File: src/rtl/fft_frame_sched.sv
// Frame scheduler around fft_control: streams a frame into the 4 data banks, runs the core, streams the result out.
// Latency: one IDLE cycle after reset, N load beats, a 1-cycle START pulse, then the core time, then N unload beats behind a 1-cycle RAM read.
// Backpressure: oIN_READY is high only in LOAD, and the unload read address is held while iOUT_READY stalls a valid beat.
// Optional feature macro FFT_BITREV_UNLOAD_EN: unload in bit-reversed index order (natural order from DIT storage).
module fft_frame_sched #(
  parameter int LOG2N   = 11,
  parameter int ADDR_W  = 9,
  parameter int TIMEOUT = 8192
) (
  input  logic              iCLK,
  input  logic              iRESET,
  input  logic              iIN_VALID,
  output logic              oIN_READY,
  output logic              oLD_WE,
  output logic [1:0]        oLD_BANK,
  output logic [ADDR_W-1:0] oLD_ADDR,
  output logic              oFFT_START,
  input  logic              iFFT_RDY,
  output logic              oRD_EN,
  output logic [1:0]        oRD_BANK,
  output logic [ADDR_W-1:0] oRD_ADDR,
  output logic              oOUT_VALID,
  input  logic              iOUT_READY,
  output logic              oOUT_LAST,
  output logic [1:0]        oMEM_OWNER,
  output logic              oBUSY,
  output logic              oERR
);

  localparam int N     = 1 << LOG2N;
  localparam int TMR_W = $clog2(TIMEOUT + 1);

  localparam logic [LOG2N-1:0] LAST_IDX = LOG2N'(N - 1);
  localparam logic [TMR_W-1:0] TMO_VAL  = TMR_W'(TIMEOUT);

  localparam logic [1:0] OWN_LOAD = 2'd0;
  localparam logic [1:0] OWN_FFT  = 2'd1;
  localparam logic [1:0] OWN_UNLD = 2'd2;
  localparam logic [1:0] OWN_NONE = 2'd3;

  typedef enum logic [2:0] {
    S_IDLE,
    S_LOAD,
    S_START,
    S_WAIT_LO,
    S_WAIT_HI,
    S_UNLOAD
  } state_t;

  state_t           state_q, state_d;
  logic [LOG2N-1:0] n_q, n_d;             // load sample counter
  logic [LOG2N-1:0] k_q, k_d;             // next unload index to issue
  logic [LOG2N-1:0] out_idx_q, out_idx_d; // index of the beat currently on the output
  logic             rd_pend_q, rd_pend_d; // indices remain to be issued
  logic             out_vld_q, out_vld_d;
  logic [TMR_W-1:0] tmr_q, tmr_d;         // cycles since START
  logic             in_ready_q, in_ready_d;
  logic             fft_start_q, fft_start_d;
  logic [1:0]       owner_q, owner_d;
  logic             busy_q, busy_d;
  logic             err_q, err_d;

  logic             in_unload;
  logic             stall;
  logic             rd_en;
  logic [LOG2N-1:0] rd_idx;
  logic [LOG2N-1:0] rd_m;

`ifdef FFT_BITREV_UNLOAD_EN
  function automatic logic [LOG2N-1:0] bitrev(input logic [LOG2N-1:0] v);
    logic [LOG2N-1:0] r;
    for (int i = 0; i < LOG2N; i++) begin
      r[i] = v[LOG2N-1-i];
    end
    return r;
  endfunction
`endif

  // Unload read port: while a beat is stalled, re-read that beat's own address so the
  // RAM output stays stable; otherwise issue the next index.
  always_comb begin
    in_unload = (state_q == S_UNLOAD);
    stall     = out_vld_q & ~iOUT_READY;
    rd_en     = in_unload & (stall | rd_pend_q);
    rd_idx    = stall ? out_idx_q : k_q;
`ifdef FFT_BITREV_UNLOAD_EN
    rd_m      = bitrev(rd_idx);
`else
    rd_m      = rd_idx;
`endif
  end

  // Next-state and next-output logic for the frame FSM and its counters.
  always_comb begin
    state_d     = state_q;
    n_d         = n_q;
    k_d         = k_q;
    out_idx_d   = out_idx_q;
    rd_pend_d   = rd_pend_q;
    out_vld_d   = out_vld_q;
    tmr_d       = tmr_q;
    in_ready_d  = in_ready_q;
    fft_start_d = 1'b0;
    owner_d     = owner_q;
    err_d       = err_q;

    unique case (state_q)
      S_IDLE: begin
        // A latched timeout parks the scheduler here until reset.
        if (!err_q) begin
          state_d    = S_LOAD;
          in_ready_d = 1'b1;
          owner_d    = OWN_LOAD;
          n_d        = '0;
        end else begin
          owner_d    = OWN_NONE;
        end
      end

      S_LOAD: begin
        if (iIN_VALID && in_ready_q) begin
          if (n_q == LAST_IDX) begin
            state_d     = S_START;
            n_d         = '0;
            in_ready_d  = 1'b0;
            owner_d     = OWN_FFT;
            fft_start_d = 1'b1;
            tmr_d       = '0;
          end else begin
            n_d = n_q + LOG2N'(1);
          end
        end
      end

      S_START: begin
        state_d = S_WAIT_LO;
        tmr_d   = tmr_q + TMR_W'(1);
      end

      S_WAIT_LO, S_WAIT_HI: begin
        tmr_d = tmr_q + TMR_W'(1);
        // Progress of the core wins over a timeout landing on the same cycle.
        if (state_q == S_WAIT_LO && !iFFT_RDY) begin
          state_d = S_WAIT_HI;
        end else if (state_q == S_WAIT_HI && iFFT_RDY) begin
          state_d   = S_UNLOAD;
          owner_d   = OWN_UNLD;
          k_d       = '0;
          out_idx_d = '0;
          rd_pend_d = 1'b1;
          out_vld_d = 1'b0;
          tmr_d     = '0;
        end else if (tmr_q == TMO_VAL) begin
          state_d = S_IDLE;
          owner_d = OWN_NONE;
          err_d   = 1'b1;
          tmr_d   = '0;
        end
      end

      S_UNLOAD: begin
        out_vld_d = rd_en;
        if (!stall && rd_pend_q) begin
          out_idx_d = k_q;
          if (k_q == LAST_IDX) begin
            rd_pend_d = 1'b0;
          end else begin
            k_d = k_q + LOG2N'(1);
          end
        end
        // Last beat handed off: go straight back to loading the next frame.
        if (out_vld_q && iOUT_READY && (out_idx_q == LAST_IDX)) begin
          state_d    = S_LOAD;
          owner_d    = OWN_LOAD;
          in_ready_d = 1'b1;
          n_d        = '0;
          k_d        = '0;
          out_idx_d  = '0;
          out_vld_d  = 1'b0;
          rd_pend_d  = 1'b0;
        end
      end

      default: begin
        state_d    = S_IDLE;
        owner_d    = OWN_NONE;
        in_ready_d = 1'b0;
      end
    endcase

    busy_d = (state_d != S_IDLE);
  end

  // State, counter and registered-output flops; reset aborts any frame in progress.
  always_ff @(posedge iCLK or negedge iRESET) begin
    if (!iRESET) begin
      state_q     <= S_IDLE;
      n_q         <= '0;
      k_q         <= '0;
      out_idx_q   <= '0;
      rd_pend_q   <= 1'b0;
      out_vld_q   <= 1'b0;
      tmr_q       <= '0;
      in_ready_q  <= 1'b0;
      fft_start_q <= 1'b0;
      owner_q     <= OWN_NONE;
      busy_q      <= 1'b0;
      err_q       <= 1'b0;
    end else begin
      state_q     <= state_d;
      n_q         <= n_d;
      k_q         <= k_d;
      out_idx_q   <= out_idx_d;
      rd_pend_q   <= rd_pend_d;
      out_vld_q   <= out_vld_d;
      tmr_q       <= tmr_d;
      in_ready_q  <= in_ready_d;
      fft_start_q <= fft_start_d;
      owner_q     <= owner_d;
      busy_q      <= busy_d;
      err_q       <= err_d;
    end
  end

  assign oIN_READY  = in_ready_q;
  assign oLD_WE     = iIN_VALID & in_ready_q;
  assign oLD_BANK   = n_q[1:0];
  assign oLD_ADDR   = n_q[LOG2N-1:2];
  assign oFFT_START = fft_start_q;
  assign oRD_EN     = rd_en;
  assign oRD_BANK   = rd_m[1:0];
  assign oRD_ADDR   = rd_m[LOG2N-1:2];
  assign oOUT_VALID = out_vld_q;
  assign oOUT_LAST  = out_vld_q & (out_idx_q == LAST_IDX);
  assign oMEM_OWNER = owner_q;
  assign oBUSY      = busy_q;
  assign oERR       = err_q;

endmodule

File: config.mk
export PLATFORM = ihp-sg13g2
export DESIGN_NAME = fft_frame_sched
export DESIGN_NICKNAME = d
export VERILOG_FILES = /design/src/rtl/fft_frame_sched.sv
export SDC_FILE = /design/constraint.sdc
export NUM_CORES = 1
export LEC_CHECK = 0
export BUFFER_PORTS_ARGS = -buffer_cell sg13g2_buf_1
export CORE_ASPECT_RATIO = 2
export CORE_MARGIN = 20
export CORE_UTILIZATION = 51
export CTS_CLUSTER_DIAMETER = 60
export DETAILED_ROUTE_END_ITERATION = 7
export HOLD_SLACK_MARGIN = 0.08
export PLACE_DENSITY_LB_ADDON = 0.1
export SYNTH_ARGS = -nofsm -noshare
export SYNTH_HDL_FRONTEND = slang
export SYNTH_SLANG_ARGS = --single-unit
File: constraint.sdc
create_clock -name iCLK -period 1.68 [get_ports iCLK]
set_clock_uncertainty 0.2 [all_clocks]
set_input_delay 0 -clock iCLK [delete_from_list [all_inputs] [get_ports iCLK]]
set_output_delay 0 -clock iCLK [all_outputs]
set_load 0.02 [all_outputs]
### Word-level counts from Yosys, hierarchy flattened

Cells that the tools add are included.

* bits in registers: 58
* latch bits: 0
* RAM bits: 0
* ROM bits: 0
* input port bits: 5
* output and inout port bits: 32
* logic and storage cells: 123
* memories kept: 0

* add/sub/neg operators: 3
* $mul: 0
* divide/modulo/power cells: 0
* order comparisons: 0
* equal/unequal tests: 19
* shifts and indexed selects: 0
* multiplexer cells: 55
* bitwise operators: 10
* reduce and logical (&&, ||, !) cells: 24

Operators with widths (count)
* $mux W11: 12
* $mux W14: 5
* $pmux W11 S2: 2
* $pmux W14 S3: 1
* $eq A11 B11 Y1 const B: 3
* $pmux W11 S3: 1
* $add A11 B1 Y11 const B: 2
* $mux W3: 7
* $mux W1: 15
* $pmux W3 S5: 1
* $reduce_and A5 Y1: 3
* $add A14 B1 Y14 const B: 1
* $eq A14 B14 Y1 const B: 1
* $mux W2: 7
* $reduce_and A4 Y1: 3
* $ne A2 B2 Y1 const B: 5
* $pmux W2 S5: 1
* $reduce_bool A3 Y1: 3
* $eq A3 B2 Y1 const B: 2
* $eq A3 B3 Y1 const B: 2
* $logic_and A1 B1 Y1: 6
* $ne A3 B1 Y1 const B: 2
* $reduce_and A3 Y1: 2
* $reduce_and A6 Y1: 1
* 14 further kinds: 23

### Depth between registers and ports, before layout

Gate-level depths: netlist of the first run.

* word-level depth: 7
* depth in mapped cells: 8
* gate-level depth less buffers: 6

### Worst setup path after synthesis of the first run

No wires, ideal clock.

* path kind: flip-flop to flip-flop
* from: register out_vld_q (netlist: oOUT_VALID)
* to: register k_q[2]
* setup time: 0.122 ns
* data arrival time: 1.261 ns
* required time: 1.358 ns
* slack: 0.097 ns
* stages on the path, launching flop included: 7
* path buffers: 1
* period minus slack after synthesis: 1.583 ns
* cells stage by stage: dfrbpq_1 > nand4_1 > nor3_2 > a221oi_1 > buf_4 > nor3_2 > mux2_1

* word-level cells in the longest chain between the ends: 5
* elaborated cells on any way between the ends: 10
* classes of those cells: eq/ne: 2; mux: 2; bitwise: 1; reduce/logical: 5

RTL lines
* start: declaration: line 55 `logic out_vld_q, out_vld_d;`
* start signal: assignment: line 215 `out_vld_q <= out_vld_d;`
* $and A1 B1 Y1: line 83 `stall = out_vld_q & ~iOUT_READY;`
* $logic_not A1 Y1: line 163 `if (!stall && rd_pend_q) begin`
* $logic_and A1 B1 Y1: line 163
* $ne A3 B1 Y1 (no line)
* $reduce_and A5 Y1 (no line)
* end signal: assignment: line 212 `k_q <= k_d;`
* end: declaration: line 52 `logic [LOG2N-1:0] k_q, k_d;`

Parallel ways exist; a longest one is shown, timed or not.
A chain may end at the register's enable or synchronous reset.

### Worst setup path in the final report of the first run

* from: register out_idx_q[1]
* to: register n_q[6]

* word-level cells in the longest chain between the ends: 4

RTL lines
* start: declaration: line 53 `logic [LOG2N-1:0] out_idx_q, out_idx_d;`
* start signal: assignment: line 213 `out_idx_q <= out_idx_d;`
* $eq A11 B11 Y1: line 172 `if (out_vld_q && iOUT_READY && (out_idx_q == LAST_IDX)) begin`
* $logic_and A1 B1 Y1: line 172
* $ne A2 B1 Y1 (no line)
* $reduce_and A4 Y1 (no line)
* end signal: assignment: line 211 `n_q <= n_d;`
* end: declaration: line 51 `logic [LOG2N-1:0] n_q, n_d;`

No other way between the ends.

==> out/qor.csv, run 1 <==
stage,metric,value,unit
sta,final_critical_path_setup_slack,0.106,ns
global_route,grt_first_pass_wirelength,19900,µm
detailed_routing,drt_iter0_drc,186,
critical_path,start_kind,register,
clocking,clock_tree_buf_depth,2,
critical_path,timing.critical_path.max_delay_family,simple AND/OR/NAND/NOR gates,
detailed_routing,routed_wl_per_cell,25.5,µm
critical_path,crit_fanout,8,
detailed_routing,routed-via-count,3164,
critical_path,slowest_stage,or4_1,
global_route,first_global_vias,2945,
critical_path,worst_setup_path_end_kind,register,
die,well_tap_count,0,
final_layout,finish.utilization,65.0,%
synth,syn_nets,393,
synth,ys_seq_elements,58,
critical_path,critical_path_data_required_time,1.66,ns
global_route,grt_max_degree,17,
place,placed_cell_area,6620,µm²
power,power_per_cell_area,679,nW/µm²
die,core_rows,40,
sta,setup_violations,0,
global_route,grt_antenna_before_repair,0,
place,place.port_buffers,36,
place,dp_worst_setup_slack,0.0283,ns
place,dp_hpwl,9740,µm
synth,seq_area_frac_synth,46.8,%
detailed_routing,routed_via_density,6.40,
die,design.core.area,11600,µm²
global_route,globalRouteTotalUtil,8.08,%
sta,slew-limit-headroom,85.7,%
synth,syn-mean-instance-area,15.7,µm²
clocking,clk_root_buffer_cell,buf_8,
die,initial_utilization,52.3,%
final_layout,post_layout_nonfiller_instances,494,
detailed_routing,drt_wl_total,12600,µm
status,violations,max-fanout violations,
synth,yosys.cell_types.count,33,
clocking,clk_latency,0.29,ns
hold_path,min_path_type,register to register,
sta,max_freq,635,MHz
clocking,numClockSinks,58,
critical_path,cp_data_arrival_time,1.55,ns
power,vdd_ir_drop_max,3.53,mV
status,run_status,finished with violations,
place,place_congestion,0.489,
synth,post_synth_inst_count,388,
power,power_leakage,296,nW
sta,timing_hold_violations_final,0,
clocking,clock_tree_from_tritoncts,done,
synth,yosysTopAreaCell,dfrbpq_1,
sta,final.min_clock_period,1.57,ns
synth,synthesis.area,6070,µm²
place,placed_cells,463,
synth,synthDominantCellAreaShare,46.8,%
die,die_width,117,µm
critical_path,slowest_stage_delay_on_critical_path,0.27,ns
sta,transition_time_of_the_tightest_slew_check_pin,0.358,ns
sta,drv_fanout,1,
sta,grt_setup_unrepaired,no,
final_layout,final_net_count,495,
clocking,cts_buffers,17,
die,floorplan.die_area,22800,µm²
sta,totalNegativeSetupSlack,0,ns
synth,synth.area.top_cells,"dfrbpq_1 (47%), o21ai_1 (6.3%), mux2_1 (5.4%), nor2_1 (4.7%), nand2_1 (4.3%)",
job,maxCapViolations,0,
clocking,h_tree_levels,4,
sta,final_min_period_over_clock_period,93.7,%
detailed_routing,drc,0,
synth,ys_warn_count,1,
clocking,clkSlewWorstSetupHoldPaths,0.03,ns
critical_path,timing.critical_path.cells,nand4_1 -> or4_1 -> a221oi_1 -> buf_2 -> o21ai_1 -> a21o_1,
global_route,globalRoute.totalOverflow,0,
critical_path,worstSetupPathType,register to register,
final_layout,antenna-diode-count,0,
sta,slew_viol_final,0,
critical_path,path_buf_inv,1,
die,io_pins,37,
final_layout,final_area,7540,µm²
detailed_routing,number_of_optimization_iterations_in_the_first_detailed_route_pass,4,
detailed_routing,antenna_left,0,
die,dieHeight,194,µm
final_layout,post_route_cells_drive_above_1_share,8.50,%
final_layout,syn2layout_area_growth,24.2,%
-- cells in the final DEF (no fill, tap or decap), drive strengths merged --
cell | synthesis | routed
a21o | 14 | 14
and3 | 6 | 6
or3 | 1 | 1
or4 | 2 | 2
a21oi | 16 | 16
and4 | 4 | 4
nor3 | 18 | 18
nor2 | 39 | 39
nand4 | 9 | 9
dfrbpq | 58 | 58
xor2 | 1 | 1
and2 | 10 | 10
nand3 | 20 | 20
nor2b | 4 | 4
inv | 30 | 36
nand2b | 6 | 6
buf | 17 | 113
nand2 | 36 | 36
or2 | 5 | 5
o21ai | 42 | 42
a22oi | 14 | 14
a221oi | 6 | 6
nand3b | 2 | 2
dlygate4sd3 | 0 | 4
nor4 | 9 | 9
mux2 | 19 | 19
-- area by class of cell --
class | instances | area, µm²
timing repair buffer | 100 | 855
multi-input combinational | 283 | 2900
inverter | 30 | 163
clock buffer | 17 | 749
fill | 618 | 4070
sequential | 58 | 2840
clock inverter | 6 | 32.7
-- report_power, final --
part,internal (mW),switching (mW)
registers,2.19,0.142
logic,0.335,0.500
clock network,1.43,0.521
total,3.96,1.16
-- worst paths after layout --
kind,from,end,slack (ns),cells after the start
min in group asynchronous,iRESET,n_q[7],0.20,2
max in group asynchronous,iRESET,tmr_q[6],0.59,4
min,n_q[3],n_q[3],0.11,1
max,out_idx_q[1],n_q[6],0.11,6
min reg2reg,n_q[3],n_q[3],0.11,1
max reg2reg,out_idx_q[1],n_q[6],0.11,6
-- kinds of logic after synthesis --
logic type	after synthesis	synth area share [%]
simple gates	171	26.1
mux	19	5.71
buf+inv	47	5.62
xor+xnor	1	0.239
flops	58	46.8
compound gates	92	15.5
-- through the flow --
step | hold WS, ns | power [mW]
2_1_floorplan | -0.103 | 2.88
3_5_place_dp | 0.0700 | 3.17
6_report | 0.108 | 5.12
5_1_grt | 0.124 | 5.33
3_3_place_gp | 0.0670 | 3.16
4_1_cts | 0.110 | 5.15
-- synth_stat cells --
cell       n
a21o_1    14
a21oi_1   16
a221oi_1   6
a22oi_1   14
and2_1    10
and3_1     6
and4_1     4
buf_1      9
buf_2      4
buf_4      2
buf_8      2
dfrbpq_1  58
inv_1     30
mux2_1    18
mux2_2     1
nand2_1   36
nand2b_1   5
nand2b_2   1
nand3_1   20
nand3b_1   2
nand4_1    9
nor2_1    39
nor2b_1    3
nor2b_2    1
nor3_1    12
nor3_2     6
nor4_1     7
nor4_2     2
o21ai_1   42
or2_1      5
or3_1      1
or4_1      2
xor2_1     1
-- flip-flops by register name, summed over array words and instances (netlist names), 2 cells and up --
| signal | cells |
|---|---|
| tmr_q | 14 |
| state_q | 3 |
| n_q | 11 |
| out_idx_q | 11 |
| oMEM_OWNER | 2 |
| k_q | 11 |
-- worst reg2reg max path, stage delays in order (launching register included) --
cell	delay, ns
dfrbpq_1	0.23
nand4_1	0.25
or4_1	0.27
a221oi_1	0.16
buf_2	0.16
o21ai_1	0.08
a21o_1	0.12
-- metal layers --
layer   up-vias  routed length, µm  track usage (%)
Metal5        -                 29                0
Metal4        2                803            0.280
Metal3      103               4380             9.35
Metal2     1426               7390             25.1
Metal1     1633                  -                -
-- timing repair --
action	CTS	global route
endpoints found under the hold margin	31	0
hold buffers	4	0
setup endpoints to repair	1	26
setup buffers	0	4
gates resized for setup	1	0
pin swaps	0	3
No activity file was read; power rests on OpenSTA's default activity.
==> inputs of run 2 (changes only) <==
ABC_AREA = 1   (was unset)
CORE_ASPECT_RATIO = unset   (was 2)
RECOVER_POWER = 50   (was unset)
==> run 2 against run 1 <==
Against the previous run: the flow still finishes with violations (max-fanout violations); synthesized cell count is 11% higher; setup slack lost 0.00088 ns; global-route usage down 1.0 points; sequential share of layout area increased by 3.2 points; cell area decreased by 7.6%; final cell count is 7.5% higher; total power is 14% lower; critical path depth grew 3; area after synthesis down 2.0%; die area down 3.8%; highest routed layer is now Metal4.
==> out/qor.csv, run 2 <==
stage,metric,value,unit,change
sta,drv_fanout,1,,unchanged
critical_path,worstSetupPathType,register to register,,
power,power.sequential.fraction,50.9,%,+5.3 points
final_layout,final_cell_mix,"nand2_1 (94), buf_1 (75), inv_1 (61), dfrbpq_1 (56), nor2_1 (44)",,
power,combinationalPowerShare,23.2,%,+6.9 points
place,placed_cell_area,6400,µm²,-3.3%
detailed_routing,metal3_wire_length,4790,µm,+9.4%
synth,yosys_most_used_dff,dfrbpq_1,,
power,fin_total_pwr,4.40,mW,-14%
die,die_width,148,µm,+26%
final_layout,syn2layout_area_growth,17.1,%,
critical_path,critical_path_data_required_time,1.68,ns,+0.02 ns
die,floorplan.die_area,21900,µm²,-3.8%
detailed_routing,drc,0,,unchanged
job,maxCapViolations,0,,unchanged
global_route,first_global_vias,3044,,+3.4%
synth,syn_nets,436,,+11%
synth,yosys.cell_types.count,27,,-18%
detailed_routing,wl_metal2,5800,µm,-22%
final_layout,final_net_count,532,,+7.5%
final_layout,largest_register_ffs,14,,unchanged
detailed_routing,drt_iter0_drc,164,,-12%
detailed_routing,antenna_left,0,,unchanged
place,dp_hpwl,8300,µm,-15%
critical_path,worst_r2r_path_depth,9,,+3
critical_path,slowest_stage_delay_on_critical_path,0.26,ns,about the same
die,design.core.area,11000,µm²,-5.5%
clocking,h_tree_levels,4,,unchanged
sta,transition_time_of_the_tightest_slew_check_pin,0.265,ns,-0.0922 ns
synth,synthesis.area,5950,µm²,-2.0%
synth,synth_most_common_cell,nand2_1,,
power,power_report.internal_total,3.22,mW,-19%
die,well_tap_count,0,,unchanged
sta,totalNegativeSetupSlack,0,ns,unchanged
synth,synth_common_cells,"nand2_1 (94), dfrbpq_1 (58), inv_1 (55)",,
critical_path,path_buf_inv,2,,+1
clocking,numClockSinks,58,,unchanged
power,power_switching,1.19,mW,+2.1%
power,vdd_ir_drop_max,9.01,mV,+160%
die,io_pins,37,,unchanged
synth,ys_seq_elements,58,,unchanged
die,core_rows,27,,-33%
status,run_status,finished with violations,,
synth,synth.area.top_cells,"dfrbpq_1 (48%), nand2_1 (11%), o21ai_1 (5.6%), nor2_1 (5.6%), nand3_1 (5.3%)",,
power,clkPwrFrac,25.8,%,-12 points
final_layout,max_flop_register,tmr_q,,
critical_path,cp_data_arrival_time,1.57,ns,+0.02 ns
critical_path,r2r_slack,0.11,ns,about the same
global_route,grt_first_pass_wirelength,17600,µm,-11%
final_layout,nFillCells,585,,-5.3%
synth,ys_warn_count,1,,unchanged
die,dieHeight,148,µm,-24%
critical_path,timing.critical_path.max_delay_family,compound AO/OA/AOI/OAI gates,,
detailed_routing,routed_wl_per_cell,20.4,µm,-20%
sta,setup_violations,0,,unchanged
power,power_per_cell_area,632,nW/µm²,-6.9%
clocking,cts_buffers,17,,unchanged
critical_path,worst_setup_path_end_kind,register,,
sta,max_freq,635,MHz,about the same
detailed_routing,drt_wl_total,10800,µm,-14%
sta,slew-limit-headroom,89.4,%,+3.7 points
global_route,grt_max_degree,17,,unchanged
critical_path,regToRegStartpoint,state_q[2],,
status,violations,max-fanout violations,,
sta,slew_viol_final,0,,unchanged
critical_path,crit_fanout,7,,-1
clocking,clock_tree_from_tritoncts,done,,
global_route,grt_antenna_before_repair,0,,unchanged
clocking,clock_tree_buf_depth,2,,unchanged
critical_path,timing.critical_path.cells,nor2_2 -> nand2_1 -> nand2_1 -> o21ai_1 -> a21oi_2 -> buf_2 -> inv_2 -> nand2_1 -> o21ai_1,,
synth,syn-mean-instance-area,13.8,µm²,-12%
power,power_leakage,283,nW,-4.6%
final_layout,layout_commonest_cell,nand2_1,,
detailed_routing,routed-via-count,3030,,-4.2%
synth,yosysTopAreaCell,dfrbpq_1,,
detailed_routing,metal4_wirelength,229,µm,-71%
hold_path,min_path_type,input pin to asynchronous set/reset pin,,
final_layout,antenna-diode-count,0,,unchanged
place,place_congestion,0.490,,+0.23%
die,initial_utilization,54.2,%,+1.9 points
synth,synthDominantCellAreaShare,47.7,%,+0.97 points
synth,seq_area_frac_synth,47.7,%,+0.97 points
sta,timing_hold_violations_final,0,,unchanged
critical_path,r2r_end,out_idx_q[9],,
detailed_routing,number_of_optimization_iterations_in_the_first_detailed_route_pass,4,,unchanged
global_route,globalRouteTotalUtil,7.05,%,-1.0 points
final_layout,post_route_cells_drive_above_1_share,10.5,%,+2.0 points
critical_path,slowest_stage,o21ai_1,,
synth,post_synth_inst_count,431,,+11%
final_layout,final_area,6970,µm²,-7.6%
final_layout,finish.utilization,63.5,%,-1.5 points
clocking,clk_latency,0.33,ns,+0.04 ns
clocking,clk_root_buffer_cell,buf_4,,
critical_path,start_kind,register,,
sta,final_min_period_over_clock_period,93.7,%,about the same
sta,final.min_clock_period,1.57,ns,+0.000881 ns
place,place.port_buffers,36,,unchanged
clocking,clkSlewWorstSetupHoldPaths,0.03,ns,about the same
global_route,globalRoute.totalOverflow,0,,unchanged
detailed_routing,highest_layer,Metal4,,
detailed_routing,routed_via_density,5.71,,-11%
critical_path,critical_path.most_common_cell,nand2_1,,
power,swShare,27.0,%,+4.3 points
run 2: cell types whose count changed after synthesis, moves of 7 or more:
cell / previous run / this run
a21o_1: 14 / 2
a21oi_1: 16 / 31
a22oi_1: 14 / 3
and2_1: 10 / 2
inv_1: 30 / 55
mux2_1: 18 / 0
nand2_1: 36 / 94
nand2_2: 0 / 7
nand3_1: 20 / 35
nor2_1: 39 / 46
xnor2_1: 0 / 7
run 2: cells by family (layout without fill, tap and decap cells):
group           Yosys count  after routing  synth area share, %
buf+inv                  69            169                 7.77
xor+xnor                  7              7                 1.71
compound gates           74             74                 11.6
flops                    58             58                 47.7
simple gates            223            223                 31.2
run 2: power by group through the flow:
stage	logic, mW	clock network (mW)	registers (mW)
6_report	1.02	1.14	2.24
5_1_grt	1.14	1.23	2.26
4_1_cts	1.02	1.16	2.24
3_5_place_dp	1.01	0	2.26
3_3_place_gp	0.993	0	2.26
2_1_floorplan	0.618	0	2.30
run 2: per-stage QoR:
step / cells / hold WS [ns] / setup WS (ns)
6_report: 531 / 0.0940 / 0.105
2_1_floorplan: 431 / -0.103 / 0.202
4_1_cts: 525 / 0.0816 / 0.00513
5_1_grt: 531 / 0.0840 / -0.0217
3_5_place_dp: 497 / 0.0605 / -0.0103
3_3_place_gp: 497 / 0.0595 / 0.00656
run 2: final cells by class:
class | count | area (µm²) | area share (%)
flip-flops and latches | 58 | 2840 | 40.8
inverters | 61 | 350 | 5.02
clock buffers | 17 | 392 | 5.62
multi-input cells | 304 | 2670 | 38.4
repair buffers | 85 | 675 | 9.68
clock inverters | 6 | 32.7 | 0.469
run 2: worst max-delay path by stage:
stage / end / slack [ns] / depth (start not counted) / startpoint
2_1_floorplan: tmr_q[7] / 0.20 / 10 / n_q[1]
3_3_place_gp: k_q[8] / 0.007 / 11 / k_q[0]
3_5_place_dp: k_q[9] / -0.01 / 11 / k_q[0]
4_1_cts: k_q[9] / 0.005 / 11 / k_q[0]
5_1_grt: k_q[4] / -0.02 / 11 / k_q[0]
6_report: out_idx_q[9] / 0.11 / 9 / state_q[2]
run 2: repair_timing:
action	CTS	global route
endpoints found under the setup margin	7	28
setup buffers	1	6
gates resized for setup	0	8
hold buffers	4	0
hold endpoints to repair	52	0
pin swaps	1	6
run 2: metal layers:
metal,vias up,global-route usage [%]
Metal5,-,0
Metal4,0,0
Metal3,60,11.2
Metal2,1334,17.8
Metal1,1636,-
==> inputs of run 3 (changes only) <==
clock period = 1.46 ns   (was 1.68 ns; I/O delays follow)
==> run 3 against run 2 <==
Against the previous run: the flow finishes with violations (max-fanout violations, negative setup slack); clock-buffer cell count increased by 9; wire length is 14% higher; register-to-register slack lost 0.13 ns; first-iteration DRC count increased by 8.5%; die area did not move; via count rose by 12%; setup slack lost 0.13 ns; total power up 28%; cell area is 13% higher; core utilization is 8.4 points higher; largest power group unchanged; highest routed layer is now Metal5.
==> out/qor.csv, run 3 (synthesized netlist as in run 2, its figures left out) <==
stage,metric,value,unit,change
global_route,grt_first_pass_wirelength,18400,µm,+4.5%
detailed_routing,routed-via-count,3390,,+12%
global_route,first_global_vias,3182,,+4.5%
die,core_rows,27,,unchanged
clocking,clkSlewWorstSetupHoldPaths,0.03,ns,about the same
critical_path,worst_setup_path_end_kind,register,,
sta,slew-limit-headroom,91.3,%,+1.9 points
sta,transition_time_of_the_tightest_slew_check_pin,0.218,ns,-0.0473 ns
job,maxCapViolations,0,,unchanged
final_layout,post_route_cells_drive_above_1_share,22.0,%,+11 points
detailed_routing,number_of_optimization_iterations_in_the_first_detailed_route_pass,4,,unchanged
detailed_routing,routed_via_density,5.58,,-2.3%
die,io_pins,37,,unchanged
place,dp_hpwl,8720,µm,+5.1%
detailed_routing,antenna_left,0,,unchanged
global_route,globalRoute.totalOverflow,0,,unchanged
die,die_width,148,µm,unchanged
place,place.port_buffers,36,,unchanged
sta,slew_viol_final,0,,unchanged
sta,drv_fanout,1,,unchanged
clocking,cts_buffers,17,,unchanged
sta,final.min_clock_period,1.48,ns,-0.0925 ns
place,place_congestion,0.485,,-1.0%
die,well_tap_count,0,,unchanged
critical_path,worst_r2r_path_depth,10,,+1
detailed_routing,drt_iter0_drc,178,,+8.5%
final_layout,final_area,7890,µm²,+13%
sta,grt_setup_unrepaired,yes,,
sta,max_freq,675,MHz,+6.2%
status,run_status,finished with violations,,
sta,final_min_period_over_clock_period,102,%,+7.8 points
sta,final_critical_path_setup_slack,-0.0221,ns,-0.127 ns
power,power_switching,1.55,mW,+30%
critical_path,start_kind,register,,
power,vdd_ir_drop_max,11.9,mV,+32%
die,floorplan.die_area,21900,µm²,unchanged
power,power.sequential.fraction,45.6,%,-5.3 points
power,power_report.internal_total,4.10,mW,+28%
detailed_routing,drc,0,,unchanged
hold_path,min_path_type,register to register,,
sta,timing_hold_violations_final,0,,unchanged
clocking,clock_tree_buf_depth,2,,unchanged
detailed_routing,drt_wl_total,12300,µm,+14%
status,violations,"max-fanout violations, negative setup slack",,
place,placed_cell_area,6750,µm²,+5.5%
global_route,globalRouteTotalUtil,7.46,%,+0.41 points
clocking,h_tree_levels,4,,unchanged
final_layout,final_cell_mix,"buf_1 (125), nand2_1 (69), inv_1 (58), dfrbpq_1 (46), o21ai_1 (37)",,
final_layout,max_flop_register,tmr_q,,
power,swShare,27.4,%,+0.43 points
final_layout,layout_commonest_cell,buf_1,,
final_layout,syn2layout_area_growth,32.6,%,
sta,totalNegativeSetupSlack,-0.0978,ns,-0.0978 ns
sta,setup_violations,10,,+10
critical_path,critical_path_data_required_time,1.46,ns,-0.22 ns
critical_path,regToRegStartpoint,state_q[1],,
final_layout,largest_register_ffs,14,,unchanged
critical_path,r2r_slack,-0.02,ns,-0.13 ns
power,clkPwrFrac,24.9,%,-0.9 points
clocking,clk_root_buffer_cell,buf_4,,
critical_path,crit_path_start,state_q[1],,
clocking,clock_tree_from_tritoncts,done,,
detailed_routing,routed_wl_per_cell,20.2,µm,-0.67%
die,design.core.area,11000,µm²,unchanged
critical_path,cp_data_arrival_time,1.48,ns,-0.09 ns
final_layout,final_net_count,600,,+13%
clocking,numClockSinks,58,,unchanged
power,power_leakage,242,nW,-14%
critical_path,worstSetupPathType,register to register,,
die,initial_utilization,54.2,%,unchanged
power,combinationalPowerShare,29.6,%,+6.4 points
critical_path,r2r_end,out_idx_q[4],,
final_layout,antenna-diode-count,0,,unchanged
die,dieHeight,148,µm,unchanged
power,power_per_cell_area,716,nW/µm²,+13%
global_route,grt_max_degree,17,,unchanged
clocking,clk_latency,0.33,ns,about the same
critical_path,crit_fanout,6,,-1
global_route,grt_antenna_before_repair,0,,unchanged
critical_path,crit_path_end,out_idx_q[4],,
==> run 3: changes by cell type in the layout (fill, tap and decap cells not counted), moves of 5 or more <==
| cell | before | now |
|---|---|---|
| nor2_2 | 7 | 15 |
| buf_2 | 4 | 21 |
| nand2_1 | 94 | 69 |
| a21oi_1 | 31 | 26 |
| nand2_2 | 7 | 32 |
| buf_1 | 75 | 125 |
| buf_8 | 16 | 25 |
| a21oi_2 | 1 | 6 |
| nor2_1 | 44 | 36 |
| dfrbpq_2 | 2 | 12 |
| dfrbpq_1 | 56 | 46 |
==> run 3: worst max-delay path, stage by stage (launching register included) <==
cell and delay [ns]:
dfrbpq_2 0.19, inv_4 0.04, nand3_1 0.16, buf_1 0.12, nand2_2 0.06, o21ai_1 0.10
buf_2 0.11, nor2_2 0.10, nand2_2 0.08, buf_4 0.11, o21ai_1 0.08
==> run 3: final cells by class <==
class | instances | area [µm²]
multi-input combinational | 304 | 2820
inverter | 61 | 359
timing repair buffer | 153 | 1350
clock buffer | 26 | 457
fill | 527 | 3080
clock inverter | 6 | 32.7
sequential | 58 | 2860
==> run 3: stage by stage <==
stage / hold slack (ns) / utilization (%) / total power, mW / worst slack (ns) / instances
2_1_floorplan: -0.103 / - / 3.36 / 0.00115 / 431
3_3_place_gp: 0.0608 / 61.5 / 3.87 / -0.00703 / 535
3_5_place_dp: 0.0603 / 61.5 / 3.89 / -0.0324 / 535
4_1_cts: 0.0927 / 67.7 / 5.37 / 0.00483 / 582
5_1_grt: 0.102 / 71.9 / 5.90 / -0.0918 / 608
6_report: 0.0899 / 71.9 / 5.65 / -0.0221 / 608
==> run 3: worst min-delay path by stage <==
| stage | startpoint | to | cells past startpoint |
|---|---|---|---|
| final | tmr_q[12] | tmr_q[12] | 2 |
| after global routing | oMEM_OWNER[1] | oMEM_OWNER[1] | 2 |
| after CTS | oMEM_OWNER[1] | oMEM_OWNER[1] | 2 |
| after detailed placement | oBUSY | oBUSY | 1 |
| after global placement | iIN_VALID | oLD_WE | 4 |
| after floorplan | iRESET | k_q[0] | 0 |
==> run 3: timing repair <==
item | in CTS | in global routing
hold buffers | 4 | 0
pin swaps | 7 | 37
endpoints found under the hold margin | 69 | 0
gates resized for setup | 8 | 76
setup endpoints to repair | 27 | 58
setup buffers | 11 | 28
==> run 3: power by group through the flow <==
stage / combinational (mW) / clock, mW / sequential, mW
floorplan: 0.712 / 0 / 2.65
global placement: 1.28 / 0 / 2.59
detailed placement: 1.30 / 0 / 2.59
CTS: 1.37 / 1.43 / 2.57
global route: 1.80 / 1.51 / 2.59
finish: 1.67 / 1.41 / 2.57
==> run 3: metal layers <==
metal   vias up  wire, µm  global-route usage [%]
Metal1     1777         -                       -
Metal3       88      5210                    11.5
Metal2     1521      6590                    19.2
Metal5        -        15                       0
Metal4        4       486                   0.128
